File: config.mk
export PLATFORM = ihp-sg13g2
export DESIGN_NAME = guess_scorer_flat
export DESIGN_NICKNAME = d
export VERILOG_FILES = /design/src/rtl/guess_scorer_if.sv /design/src/rtl/guess_scorer.sv /design/src/flat_wrapper.sv
export SDC_FILE = /design/constraint.sdc
export NUM_CORES = 1
export LEC_CHECK = 0
export BUFFER_PORTS_ARGS = -buffer_cell sg13g2_buf_2
export CAP_MARGIN = 20
export CORE_MARGIN = 25
export CORE_UTILIZATION = 52
export DETAILED_ROUTE_END_ITERATION = 10
export HOLD_SLACK_MARGIN = 0.1
export PLACE_DENSITY = 0.89
export SLEW_MARGIN = 25
export SYNTH_ARGS = -nofsm -noshare
export SYNTH_HDL_FRONTEND = slang
export SYNTH_SLANG_ARGS = --single-unit
File: constraint.sdc
create_clock -name clk -period 1.52 [get_ports clk]
set_input_delay 0.152 -clock clk [delete_from_list [all_inputs] [get_ports clk]]
set_output_delay 0.152 -clock clk [all_outputs]
set_load 0.02 [all_outputs]
File: src/rtl/guess_scorer_if.sv
// Control, operand and result signals of the guess scorer, grouped for port use.
// The master side drives requests and operands; the slave side is the scorer itself.
interface guess_scorer_if;
  logic             start;
  logic             clear;
  logic [3:0][3:0]  Secret;
  logic [3:0][3:0]  Guess;
  logic [2:0]       turn_count;
  logic [2:0]       hist_rd_idx;
  logic [2:0]       Count_A;
  logic [2:0]       Count_B;
  logic             busy;
  logic             done;
  logic             result_valid;
  logic             win;
  logic [5:0]       hist_valid;
  logic [2:0]       hist_rd_A;
  logic [2:0]       hist_rd_B;

  modport master (
    output start, clear, Secret, Guess, turn_count, hist_rd_idx,
    input  Count_A, Count_B, busy, done, result_valid, win,
           hist_valid, hist_rd_A, hist_rd_B
  );

  modport slave (
    input  start, clear, Secret, Guess, turn_count, hist_rd_idx,
    output Count_A, Count_B, busy, done, result_valid, win,
           hist_valid, hist_rd_A, hist_rd_B
  );
endinterface

File: src/rtl/guess_scorer.sv
// Bulls-and-cows style scorer: compares 16 guess/secret digit pairs, one per cycle,
// and keeps a six-entry per-turn history of A/B scores.
//
// state | meaning
// IDLE  | waiting for start
// LOAD  | snapshot operands, clear accumulators
// SCAN  | 16 cycles, one guess/secret digit pair per cycle
// DONE  | one-cycle completion, result and history already registered
module guess_scorer (
  input logic           clk,
  input logic           RESET,
  guess_scorer_if.slave bus
);

  typedef enum logic [1:0] {IDLE, LOAD, SCAN, DONE} state_t;

  state_t          state;
  logic [3:0][3:0] sec_q;
  logic [3:0][3:0] gss_q;
  logic [2:0]      turn_q;
  logic [3:0]      idx;
  logic [2:0]      acc_a;
  logic [2:0]      acc_b;
  logic [2:0]      count_a_q;
  logic [2:0]      count_b_q;
  logic            busy_q;
  logic            done_q;
  logic            result_valid_q;
  logic            win_q;
  logic [5:0]      hist_valid_q;
  logic [2:0]      hist_a [0:5];
  logic [2:0]      hist_b [0:5];

  logic [3:0] g_dig;
  logic [3:0] s_dig;
  logic       hit;
  logic [2:0] acc_a_nxt;
  logic [2:0] acc_b_nxt;
  logic [2:0] rd_a;
  logic [2:0] rd_b;

  // Equal digits share the same range check, so testing one side is enough.
  always_comb begin
    g_dig     = gss_q[idx[3:2]];
    s_dig     = sec_q[idx[1:0]];
    hit       = (g_dig == s_dig) && (g_dig <= 4'd9);
    acc_a_nxt = acc_a;
    acc_b_nxt = acc_b;
    if (hit && (idx[3:2] == idx[1:0])) acc_a_nxt = acc_a + 3'd1;
    if (hit && (idx[3:2] != idx[1:0])) acc_b_nxt = acc_b + 3'd1;
  end

  always_comb begin
    rd_a = '0;
    rd_b = '0;
    if ((bus.hist_rd_idx <= 3'd5) && hist_valid_q[bus.hist_rd_idx]) begin
      rd_a = hist_a[bus.hist_rd_idx];
      rd_b = hist_b[bus.hist_rd_idx];
    end
  end

  always_ff @(posedge clk) begin
    if (RESET || bus.clear) begin
      state          <= IDLE;
      idx            <= '0;
      acc_a          <= '0;
      acc_b          <= '0;
      count_a_q      <= '0;
      count_b_q      <= '0;
      busy_q         <= 1'b0;
      done_q         <= 1'b0;
      result_valid_q <= 1'b0;
      win_q          <= 1'b0;
      hist_valid_q   <= '0;
      for (int k = 0; k < 6; k++) begin
        hist_a[k] <= '0;
        hist_b[k] <= '0;
      end
      if (RESET) begin
        sec_q  <= '0;
        gss_q  <= '0;
        turn_q <= '0;
      end
    end else begin
      done_q <= 1'b0;
      case (state)
        IDLE: begin
          if (bus.start) begin
            state          <= LOAD;
            busy_q         <= 1'b1;
            result_valid_q <= 1'b0;
            win_q          <= 1'b0;
          end
        end
        LOAD: begin
          sec_q  <= bus.Secret;
          gss_q  <= bus.Guess;
          turn_q <= bus.turn_count;
          acc_a  <= '0;
          acc_b  <= '0;
          idx    <= '0;
          state  <= SCAN;
        end
        SCAN: begin
          acc_a <= acc_a_nxt;
          acc_b <= acc_b_nxt;
          idx   <= idx + 4'd1;
          // Last pair: publish the score together with the DONE entry.
          if (idx == 4'd15) begin
            state          <= DONE;
            count_a_q      <= acc_a_nxt;
            count_b_q      <= acc_b_nxt;
            done_q         <= 1'b1;
            result_valid_q <= 1'b1;
            win_q          <= (acc_a_nxt == 3'd4);
            if (turn_q <= 3'd5) begin
              hist_a[turn_q]       <= acc_a_nxt;
              hist_b[turn_q]       <= acc_b_nxt;
              hist_valid_q[turn_q] <= 1'b1;
            end
          end
        end
        DONE: begin
          state  <= IDLE;
          busy_q <= 1'b0;
        end
        default: state <= IDLE;
      endcase
    end
  end

  assign bus.Count_A      = count_a_q;
  assign bus.Count_B      = count_b_q;
  assign bus.busy         = busy_q;
  assign bus.done         = done_q;
  assign bus.result_valid = result_valid_q;
  assign bus.win          = win_q;
  assign bus.hist_valid   = hist_valid_q;
  assign bus.hist_rd_A    = rd_a;
  assign bus.hist_rd_B    = rd_b;

endmodule

File: src/flat_wrapper.sv
// flat-port wrapper written by rule: the top's interface ports become plain ports
module guess_scorer_flat 
  (clk, RESET, bus_start, bus_clear, bus_Secret, bus_Guess, bus_turn_count, bus_hist_rd_idx, bus_Count_A, bus_Count_B, bus_busy, bus_done, bus_result_valid, bus_win, bus_hist_valid, bus_hist_rd_A, bus_hist_rd_B);
  guess_scorer_if bus_i ();
  input logic clk;
  input logic RESET;
  input wire logic [$bits(bus_i.start)-1:0] bus_start;
  input wire logic [$bits(bus_i.clear)-1:0] bus_clear;
  input wire logic [$bits(bus_i.Secret)-1:0] bus_Secret;
  input wire logic [$bits(bus_i.Guess)-1:0] bus_Guess;
  input wire logic [$bits(bus_i.turn_count)-1:0] bus_turn_count;
  input wire logic [$bits(bus_i.hist_rd_idx)-1:0] bus_hist_rd_idx;
  output wire logic [$bits(bus_i.Count_A)-1:0] bus_Count_A;
  output wire logic [$bits(bus_i.Count_B)-1:0] bus_Count_B;
  output wire logic [$bits(bus_i.busy)-1:0] bus_busy;
  output wire logic [$bits(bus_i.done)-1:0] bus_done;
  output wire logic [$bits(bus_i.result_valid)-1:0] bus_result_valid;
  output wire logic [$bits(bus_i.win)-1:0] bus_win;
  output wire logic [$bits(bus_i.hist_valid)-1:0] bus_hist_valid;
  output wire logic [$bits(bus_i.hist_rd_A)-1:0] bus_hist_rd_A;
  output wire logic [$bits(bus_i.hist_rd_B)-1:0] bus_hist_rd_B;
  assign bus_i.start = bus_start;
  assign bus_i.clear = bus_clear;
  assign bus_i.Secret = bus_Secret;
  assign bus_i.Guess = bus_Guess;
  assign bus_i.turn_count = bus_turn_count;
  assign bus_i.hist_rd_idx = bus_hist_rd_idx;
  assign bus_Count_A = bus_i.Count_A;
  assign bus_Count_B = bus_i.Count_B;
  assign bus_busy = bus_i.busy;
  assign bus_done = bus_i.done;
  assign bus_result_valid = bus_i.result_valid;
  assign bus_win = bus_i.win;
  assign bus_hist_valid = bus_i.hist_valid;
  assign bus_hist_rd_A = bus_i.hist_rd_A;
  assign bus_hist_rd_B = bus_i.hist_rd_B;
  guess_scorer u_core (.clk(clk), .RESET(RESET), .bus(bus_i));
endmodule
==> results of run 1 <==
cells by family after synthesis:
family          count (synthesis)  synth area share
simple gates                  151             0.147
compound gates                116             0.127
mux                            28            0.0904
xor+xnor                        9            0.0146
flops                          99             0.543
buf+inv                        97            0.0768
other cells                     1          0.000813
layout make-up:
type,count,area [um2],area share
flip-flops and latches,99,4850,0.421
multi-input cells,304,3460,0.300
repair buffers,172,1770,0.153
tie cells,99,719,0.0623
clock buffers,17,392,0.0340
inverters,52,283,0.0245
clock inverters,13,70.8,0.00613
Yosys cell counts, types with 3 or more instances:
cell,count,area share
a21oi_1,20,0.020
a22oi_1,48,0.058
and2_1,7,0.0071
buf_1,37,0.030
buf_2,4,0.0041
dfrbpq_1,99,0.54
inv_1,52,0.032
mux2_1,13,0.026
mux4_1,15,0.064
nand2_1,37,0.030
nand2b_1,6,0.0061
nand3_1,47,0.048
nand3b_1,3,0.0043
nand4_1,7,0.0085
nor2_1,23,0.019
nor2b_1,6,0.0061
nor3_1,6,0.0061
o21ai_1,48,0.049
or2_1,3,0.0030
xnor2_1,6,0.0098
xor2_1,3,0.0049
stage by stage:
stage	hold WS [ps]	util
6_report	123	0.688
5_1_grt	111	0.688
4_1_cts	119	0.681
3_5_place_dp	279	0.612
3_3_place_gp	271	0.612
2_1_floorplan	262	-
power by group through the flow:
stage / Sequential (mW) / Combinational (mW) / Clock, mW
3_5_place_dp: 3.60 / 0.219 / 0
4_1_cts: 3.56 / 0.285 / 1.51
6_report: 3.56 / 0.315 / 1.49
5_1_grt: 3.56 / 0.339 / 1.62
2_1_floorplan: 3.59 / 0.148 / 0
3_3_place_gp: 3.60 / 0.212 / 0
per-layer routing:
metal   GRT usage  vias to the layer above  wire (um)
Metal3      0.107                      223       7480
Metal1          -                     2236          -
Metal2      0.227                     2032      11200
Metal4    0.00550                        2       1400
Metal5          0                        -          7
how the worst max path moves through the flow:
| stage | slack (ps) | startpoint | endpoint |
|---|---|---|---|
| 2_1_floorplan | 30 | u_core.idx[2] | u_core.bus.Count_A[1] |
| 3_3_place_gp | -80 | u_core.idx[2] | u_core.bus.Count_A[2] |
| 3_5_place_dp | -190 | u_core.idx[0] | u_core.hist_a[0][2] |
| 4_1_cts | -4 | u_core.idx[0] | u_core.bus.Count_A[0] |
| 5_1_grt | -140 | u_core.idx[2] | u_core.hist_a[1][1] |
| 6_report | -60 | u_core.idx[0] | u_core.hist_a[1][1] |
sequential cells by signal (all words and copies together), names as in the netlist, 4 cells and up:
| register | flops |
|---|---|
| u_core.hist_a | 18 |
| u_core.hist_b | 18 |
| u_core.gss_q | 16 |
| u_core.sec_q | 16 |
| u_core.bus.hist_valid | 6 |
| u_core.idx | 4 |
critical path: cells and delay by family, from the launching register on:
kind | cells | cell delay (ps)
AOI/OAI and AO/OA | 2 | 170
xor gates and xnor gates | 1 | 110
buffers and inverters | 2 | 240
and+or+nand+nor | 2 | 360
muxes | 1 | 290
DFF | 1 | 260
what timing repair did:
| action | 4_1_cts | 5_1_grt |
|---|---|---|
| pin swaps | 8 | 13 |
| endpoints found under the setup margin | 43 | 46 |
| setup buffers | 10 | 6 |
| endpoints found under the hold margin | 37 | 0 |
| resized for setup | 9 | 13 |
| hold buffers | 36 | 0 |
==> summary.md, run 1 <==
| Metric | Value |
|---|---|
| Outcome | finished with violations |
| Violated checks | fanout limit, setup timing |
| Initial core utilization | 0.532 |
| Sw frac | 0.155 |
| Antenna violations before repair | 0 |
| Vias in the first global route | 4391 |
| Diode count | 0 |
| Dpl cell area | 0.0103 mm2 |
| Setup violators final | 21 |
| RR Endpoint | u_core.hist_a[1][1] |
| Total CTS buffers | 17 |
| R2r setup slk | -60 ps |
| Crit-path cells | mux4_1, nor4_2, nand4_1, buf_2, a21oi_2, xnor2_1, buf_8, o21ai_1 |
| Leak | 398 nW |
| RSZ-0062 raised after global routing | true |
| Worst slew margin | 0.878 |
| Hold WC Path Type | in -> reg |
| Site row count | 34 |
| Cells after Synth | 501 |
| Critical Path AT | 1780 ps |
| Critical Path End Type | flip-flop |
| Placed cells | 676 |
| Nature of the critical path startpoint | flip-flop |
| Internal power | 4.53 mW |
| Total iterations of the first detailed-routing run | 8 |
| Total core area | 0.0168 mm2 |
| Clk slew on worst S/H paths | 40 ps |
| Clock Skews | 5.14 ps |
| Area Overhead vs Synth | 29.2% |
| Pwr/cell area | 465 mW/mm2 |
| Setup tns final | -652 ps |
| Die height | 181 um |
| FILL cells | 768 |
| Post-Layout Cell Count | 756 |
| Most frequent cells in the layout | tiehi (99), dfrbpq_1 (97), buf_2 (75) |
| Ports | 64 |
| Setup WS pre-CTS | -186 ps |
| Clock share of power | 0.277 |
| Port bufs | 63 |
| Overall Global Routing Usage | 0.0813 |
| Post-Route WL | 20100 um |
| Min-Delay Endpoint | u_core.acc_a[1] |
| DRT iter0 DRCs | 298 |
| Share of cells above drive strength 1 | 0.152 |
| Worst Reg2Reg Path Length in Cells | 8 |
| Tap cells | 0 |
| Final hold violations | 0 |
| Design Area, Final | 0.0115 mm2 |
| Post-synthesis register bit count | 99 |
| CP peak stage delay | 290 ps |
| CP max stage cell | mux4_1 |
| Seq/Total Area, Yosys | 0.543 |
| Largest net degree at the start of global routing | 17 |
| Distinct cells, synth | 31 |
| Cell Area, Synth | 0.00893 mm2 |
| Final Cycle Share | 1.04 |
| Post-route setup slack | -59.9 ps |
| Post-synth top flop | dfrbpq_1 |
| First-pass GRT wire length | 30500 um |
| Combinational share of power | 0.059 |
| Reg-to-Reg Start | u_core.idx[0] |
| Pwr Total | 5.36 mW |
| CTS tree | done |
| Worst Path Max Fanout | 7 |
| Fmax | 633 MHz |
| Max cap viols | 0 |
| Commonest non-fill, non-tap cell in the layout | tiehi |
| WHS Path Cells | 3 |
| Syn avg cell area | 17.8 um2 |
| Critical Path RT | 1720 ps |
| Later-pin clock latency in the skew report | 350 ps |
| Vias per cell | 5.94 |
| Die area | 0.0328 mm2 |
| Die W | 181 um |
| Slew of the pin with the lowest slew margin | 306 ps |
| GRT overflow | 0 |
| Max Root-Sink Buffers | 2 |
| Seq pwr share | 0.664 |
| NetSw | 831 uW |
| Routed Antenna Nets | 0 |
| CTS HTree Levels | 4 |
| Final net count | 787 |
| RePlAce Congestion | 0.512 |
| Max-fanout violation count | 1 |
| Routed vias | 4493 |
| Clock root buffer master | buf_4 |
| Slew Limit Fails | 0 |
| Drt drc | 0 |
| VDD IR max | 6520 uV |
| Yosys warning total | 5 |
| Clock net sink count | 99 |
| Wire per inst | 26.6 um |
| Min-Delay Startpoint | RESET |
| Crit path time final | 1580 ps |
| Kind of critical path | reg -> reg |
| DP HPWL | 14600 um |
Note: power is estimated with default switching activity, not from simulation.
==> inputs of run 2 (changes only) <==
--- a/config.mk
+++ b/config.mk
@@ -8,10 +8,11 @@
 export BUFFER_PORTS_ARGS = -buffer_cell sg13g2_buf_2
 export CAP_MARGIN = 20
 export CORE_MARGIN = 25
-export CORE_UTILIZATION = 52
+export CORE_UTILIZATION = 62
 export DETAILED_ROUTE_END_ITERATION = 10
 export HOLD_SLACK_MARGIN = 0.1
-export PLACE_DENSITY = 0.89
+export PLACE_DENSITY = 0.95
+export REMOVE_ABC_BUFFERS = 1
 export SLEW_MARGIN = 25
 export SYNTH_ARGS = -nofsm -noshare
 export SYNTH_HDL_FRONTEND = slang
==> constraint.sdc (replaced) <==
create_clock -name clk -period 1.85 [get_ports clk]
set_input_delay 0.185 -clock clk [delete_from_list [all_inputs] [get_ports clk]]
set_output_delay 0.185 -clock clk [all_outputs]
set_load 0.02 [all_outputs]
==> run 2 against run 1 <==
The run ends with fanout limit unresolved. First-iteration DRC count up 21%. Largest power group unchanged. Largest cell class unchanged. Cell area shrank 2.0%. Critical endpoint is now u_core.bus.Count_A[2]. Global-route usage is 0.81 points higher.
==> summary.md, run 2 (synthesis results as in run 1) <==
| Metric | Value |
|---|---|
| DRT Metal2 WL | 10700 um (-4.4%) |
| CP max stage cell | mux4_1 |
| Clk slew on worst S/H paths | 40 ps (about the same) |
| Antenna violations before repair | 0 (unchanged) |
| RSZ-0062 raised after global routing | true |
| Share of cells above drive strength 1 | 0.126 (-0.0266) |
| Overall Global Routing Usage | 0.0894 (+0.00810) |
| Routed wl Metal3 | 6970 um (-6.9%) |
| Worst Hold Margin | 291 ps (+168 ps) |
| Routed vias | 4413 (-1.8%) |
| Cts repair resizes | 0 (-9) |
| Slew of the pin with the lowest slew margin | 364 ps (+57.6 ps) |
| Final Util | 0.807 (+0.120) |
| Leak | 249 nW (-37%) |
| Register area | 0.00485 mm2 (about the same) |
| Clock net sink count | 99 (unchanged) |
| Wire per inst | 25.5 um (-4.0%) |
| Clock Skews | 8.35 ps (+3.20 ps) |
| Slew Limit Fails | 0 (unchanged) |
| VDD IR max | 8440 uV (+29%) |
| Clock root buffer master | buf_4 |
| Setup violators final | 0 (-100%) |
| Total iterations of the first detailed-routing run | 5 (-3) |
| CTS HTree Levels | 4 (unchanged) |
| Drt drc | 0 (unchanged) |
| Number of buffers and inverters on the critical path | 1 (-1) |
| Design Area, Final | 0.0113 mm2 (-2.0%) |
| Nature of the critical path startpoint | flip-flop |
| Site row count | 31 (-8.8%) |
| FILL cells | 508 (-34%) |
| Critical Path End Type | flip-flop |
| Final hold violations | 0 (unchanged) |
| Later-pin clock latency in the skew report | 340 ps (about the same) |
| CP peak stage delay | 320 ps (+30 ps) |
| Max-fanout violation count | 1 (unchanged) |
| Metal4 wire length | 1020 um (-27%) |
| Crit-path cells | mux4_1, xnor2_1, nand4_1, a21oi_1, xnor2_1, buf_2, a21oi_1 |
| Critical Path AT | 1950 ps (+170 ps) |
| First-pass GRT wire length | 29300 um (-3.8%) |
| Vias in the first global route | 4264 (-2.9%) |
| Largest net degree at the start of global routing | 17 (unchanged) |
| Most frequent cells in the layout | dfrbpq_1 (99), tiehi (99), buf_2 (70) |
| CTS tree | done |
| Initial core utilization | 0.638 (+0.105) |
| Top delay family on crit path | multiplexers |
| Violated checks | fanout limit |
| Tap cells | 0 (unchanged) |
| Area Overhead vs Synth | 26.6% |
| RePlAce Congestion | 0.520 (+1.6%) |
| Crit path time final | 1730 ps (+153 ps) |
| Routed Antenna Nets | 0 (unchanged) |
| Hold WC Path Type | reg -> reg |
| Die area | 0.0289 mm2 (-12%) |
| Final Cycle Share | 0.937 (-0.103) |
| Kind of critical path | reg -> reg |
| Total CTS buffers | 17 (unchanged) |
| Vias per cell | 6.02 (+1.3%) |
| Top flop regs | u_core.hist_a (18), u_core.hist_b (18) |
| Total core area | 0.0140 mm2 (-17%) |
| Outcome | finished with violations |
| Fmax | 577 MHz (-8.8%) |
| Ports | 64 (unchanged) |
| Worst slew margin | 0.855 (-0.0230) |
| Max cap viols | 0 (unchanged) |
| Max Root-Sink Buffers | 2 (unchanged) |
| Port bufs | 63 (unchanged) |
| Pwr/cell area | 387 mW/mm2 (-17%) |
| Worst Path Max Fanout | 7 (unchanged) |
| Diode count | 0 (unchanged) |
| Die height | 170 um (-6.1%) |
| Pwr Total | 4.37 mW (-18%) |
| Post-Route WL | 18700 um (-6.9%) |
| Die W | 170 um (-6.1%) |
| DP HPWL | 14000 um (-3.7%) |
| DRT iter0 DRCs | 362 (+21%) |
| R2r setup slk | 120 ps (+180 ps) |
| GRT overflow | 0 (unchanged) |
| Final net count | 764 (-2.9%) |
| Critical Path RT | 2060 ps (+340 ps) |
| Multi-input logic area | 0.00339 mm2 (-2.0%) |
| Dpl cell area | 0.0101 mm2 (-1.4%) |
-- run 2: through the flow --
stage / instances / setup TNS, ps / setup WS (ps)
after CTS: 729 / 0 / 65.3
final: 733 / 0 / 117
after global placement: 658 / 0 / 150
after floorplan: 554 / 0 / 147
after detailed placement: 658 / 0 / 87.4
after global routing: 733 / -16.2 / -16.2
-- run 2: worst min-delay path, delay by kind of cell (launching register included) --
family / cells / cell delay [ps]
flip-flops: 1 / 180
AO/OA/AOI/OAI: 1 / 40
AND/OR/NAND/NOR: 1 / 40
-- run 2: path summary, 6_finish.rpt --
kind	startpoint	to	cells after the start
min reg2reg	u_core.hist_b[5][2]	u_core.hist_b[5][2]	2
min	u_core.hist_b[5][2]	u_core.hist_b[5][2]	2
max	u_core.idx[2]	u_core.bus.Count_A[2]	7
max reg2reg	u_core.idx[2]	u_core.bus.Count_A[2]	7
-- run 2: repair_timing --
item / 4_1_cts / 5_1_grt
endpoints found under the setup margin: 0 / 21
setup buffers: 0 / 4
hold endpoints to repair: 38 / 0
hold buffers: 41 / 0
-- run 2: area by class of cell --
| class | count | area share |
|---|---|---|
| tie | 99 | 0.0635 |
| inverter | 52 | 0.0250 |
| timing repair buffer | 149 | 0.142 |
| sequential | 99 | 0.429 |
| multi-input combinational | 304 | 0.300 |
| clock inverter | 13 | 0.00626 |
| clock buffer | 17 | 0.0347 |
-- run 2: per-layer routing --
| metal | up-vias | track usage | share of wire |
|---|---|---|---|
| Metal1 | 2189 | - | - |
| Metal2 | 2025 | 0.258 | 0.57 |
| Metal3 | 199 | 0.116 | 0.37 |
| Metal4 | 0 | 0 | 0.055 |
| Metal5 | - | 0 | 0 |
-- run 2: power breakdown --
group | internal [mW] | switching, mW | total [mW]
registers | 2.91 | 0.00890 | 2.92
clock network | 0.675 | 0.534 | 1.21
logic | 0.123 | 0.119 | 0.243
==> inputs of run 3 (changes only) <==
--- a/config.mk
+++ b/config.mk
@@ -10,6 +10,7 @@
 export CORE_MARGIN = 25
 export CORE_UTILIZATION = 62
 export DETAILED_ROUTE_END_ITERATION = 10
+export GPL_TIMING_DRIVEN = 0
 export HOLD_SLACK_MARGIN = 0.1
 export PLACE_DENSITY = 0.95
 export REMOVE_ABC_BUFFERS = 1
==> run 3 against run 2 <==
The flow still finishes with violations (fanout limit). Wire length grew 9.6%. Worst setup slack lost 44 ps. Die area is the same. Final cell count grew 0.82%. Fmax shrank 2.5%. Critical path type is now in -> out. Critical endpoint is now bus_hist_rd_B[2]. Largest cell class unchanged.
==> summary.md, run 3 (synthesis results as in run 1) <==
| Metric | Value |
|---|---|
| Outcome | finished with violations |
| Violated checks | fanout limit |
| DRT iter0 DRCs | 393 (+8.6%) |
| Kind of critical path | in -> out |
| Overall Global Routing Usage | 0.0975 (+0.00809) |
| Slew Limit Fails | 0 (unchanged) |
| Post-Route WL | 20500 um (+9.6%) |
| Clock Skews | 5.06 ps (-3.29 ps) |
| Routed Antenna Nets | 0 (unchanged) |
| Nature of the critical path startpoint | primary input |
| Die area | 0.0289 mm2 (unchanged) |
| Final hold violations | 0 (unchanged) |
| Die height | 170 um (unchanged) |
| Antenna violations before repair | 0 (unchanged) |
| Max-fanout violation count | 1 (unchanged) |
| Largest net degree at the start of global routing | 17 (unchanged) |
| Top delay family on crit path | buffers and inverters |
| Routed wl Metal3 | 7390 um (+6.1%) |
| Leak | 250 nW (+0.23%) |
| Critical Path AT | 1590 ps (-360 ps) |
| Critical Path End Type | primary output |
| Clock root buffer master | buf_4 |
| RePlAce Congestion | 0.518 (-0.44%) |
| Dpl cell area | 0.0101 mm2 (-0.16%) |
| Combinational share of power | 0.058 (+0.003) |
| Total core area | 0.0140 mm2 (unchanged) |
| Post-Layout Cell Count | 739 (+0.82%) |
| Later-pin clock latency in the skew report | 340 ps (about the same) |
| Die W | 170 um (unchanged) |
| Worst slew margin | 0.873 (+0.0179) |
| Slew of the pin with the lowest slew margin | 319 ps (-44.8 ps) |
| Port bufs | 63 (unchanged) |
| Placed cells | 658 (unchanged) |
| Clock net sink count | 99 (unchanged) |
| Seq pwr share | 0.665 (-0.003) |
| Fmax | 563 MHz (-2.5%) |
| Total CTS buffers | 17 (unchanged) |
| Internal power | 3.71 mW (about the same) |
| First-pass GRT wire length | 31600 um (+7.7%) |
| Critical Path RT | 1660 ps (-400 ps) |
| Multi-input logic area | 0.00342 mm2 (+0.91%) |
| Wire per inst | 27.7 um (+8.8%) |
| Site row count | 31 (unchanged) |
| Vias in the first global route | 4401 (+3.2%) |
| GRT overflow | 0 (unchanged) |
| Pwr/cell area | 386 mW/mm2 (-0.12%) |
| Crit path time final | 1780 ps (+44.1 ps) |
| DRT Metal2 WL | 11100 um (+3.7%) |
| Hold WC Path Type | in -> reg |
| FILL cells | 492 (-3.1%) |
| Diode count | 0 (unchanged) |
| Ports | 64 (unchanged) |
| Worst Path Max Fanout | 8 (+1) |
| Max cap viols | 0 (unchanged) |
| CTS tree | done |
| Area Overhead vs Synth | 27.3% |
| Crit-path cells | buf_2, buf_1, buf_1, mux4_1, a22oi_1, nor2_1, buf_2 |
| Design Area, Final | 0.0114 mm2 (+0.58%) |
| Setup violators final | 0 (unchanged) |
| CP peak stage delay | 350 ps (+30 ps) |
| Initial core utilization | 0.638 (unchanged) |
| Final Util | 0.812 (+0.00466) |
| Final net count | 770 (+0.79%) |
| Vias per cell | 6.16 (+2.3%) |
| NetSw | 682 uW (+3.0%) |
| Final Cycle Share | 0.961 (+0.0239) |
| Total iterations of the first detailed-routing run | 5 (unchanged) |
| Sw frac | 0.155 (+0.00383) |
| DP HPWL | 14100 um (+0.37%) |
| VDD IR max | 8430 uV (-0.20%) |
| Number of buffers and inverters on the critical path | 4 (+3) |
| CTS HTree Levels | 4 (unchanged) |
| Register area | 0.00485 mm2 (unchanged) |
| Most frequent cells in the layout | dfrbpq_1 (99), tiehi (99), buf_2 (73) |
| Tap cells | 0 (unchanged) |
| Max Root-Sink Buffers | 2 (unchanged) |
| Top flop regs | u_core.hist_a (18), u_core.hist_b (18) |
| Worst Hold Margin | 225 ps (-65.9 ps) |
| Share of cells above drive strength 1 | 0.142 (+0.0166) |
| Metal4 wire length | 1980 um (+93%) |
| CP max stage cell | buf_1 |
| Routed vias | 4552 (+3.1%) |
| Clk slew on worst S/H paths | 40 ps (about the same) |
| Drt drc | 0 (unchanged) |
| Clock share of power | 0.277 (about the same) |
run 3: cell count changes in the layout (fill, tap and decap cells not counted), moves of 2 or more:
cell,delta
buf_1,+5
dlygate4sd3_1,-5
buf_2,+3
buf_4,+2
nand2_1,-2
nand2_2,+2
nor3_1,-2
nor3_2,+2
run 3: worst min-delay path: cells and delay by family:
kind,cells,cell delay [ps]
buf+inv,3,210
compound gates,1,100
simple gates,1,40
run 3: cell type report:
class                      count  share of cell area
clock buffer                  17              0.0345
tie                           99              0.0632
sequential                    99               0.426
multi-input combinational    304               0.301
clock inverter                13             0.00622
inverter                      52              0.0249
timing repair buffer         155               0.144
run 3: metal layers:
metal,vias to the layer above,GRT usage,share of wire
Metal5,-,0,0.0016
Metal3,265,0.120,0.36
Metal2,2081,0.276,0.54
Metal4,7,0.0147,0.096
Metal1,2199,-,-
run 3: timing repair:
action,4_1_cts,5_1_grt
hold endpoints to repair,35,1
setup buffers,11,5
hold buffers,35,1
pin swaps,7,2
endpoints found under the setup margin,35,43
resized for setup,4,13
run 3: power groups by stage:
stage	Clock [mW]	Sequential (mW)	Combinational (mW)
floorplan	0	2.96	0.100
finish	1.22	2.92	0.253
global route	1.31	2.92	0.273
CTS	1.23	2.92	0.233
global placement	0	2.96	0.156
detailed placement	0	2.96	0.179
run 3: final timing paths:
path                             from             endpoint  slack, ps  cells past startpoint
hold / removal                  RESET     u_core.gss_q[15]        230                      5
hold reg to reg   u_core.hist_a[3][0]  u_core.hist_a[3][0]        290                      2
setup / recovery   bus_hist_rd_idx[0]     bus_hist_rd_B[2]         70                      7
setup reg to reg      u_core.state[1]  u_core.hist_a[5][0]        100                      9
run 3: per-stage QoR:
stage	TNS, ps	power, mW	setup WS [ps]
after floorplan	0	3.06	147
after global placement	-20740	3.11	-493
after detailed placement	-6300	3.13	-254
after CTS	0	4.39	17.4
after global routing	-0.677	4.50	-0.677
final	0	4.39	73.1
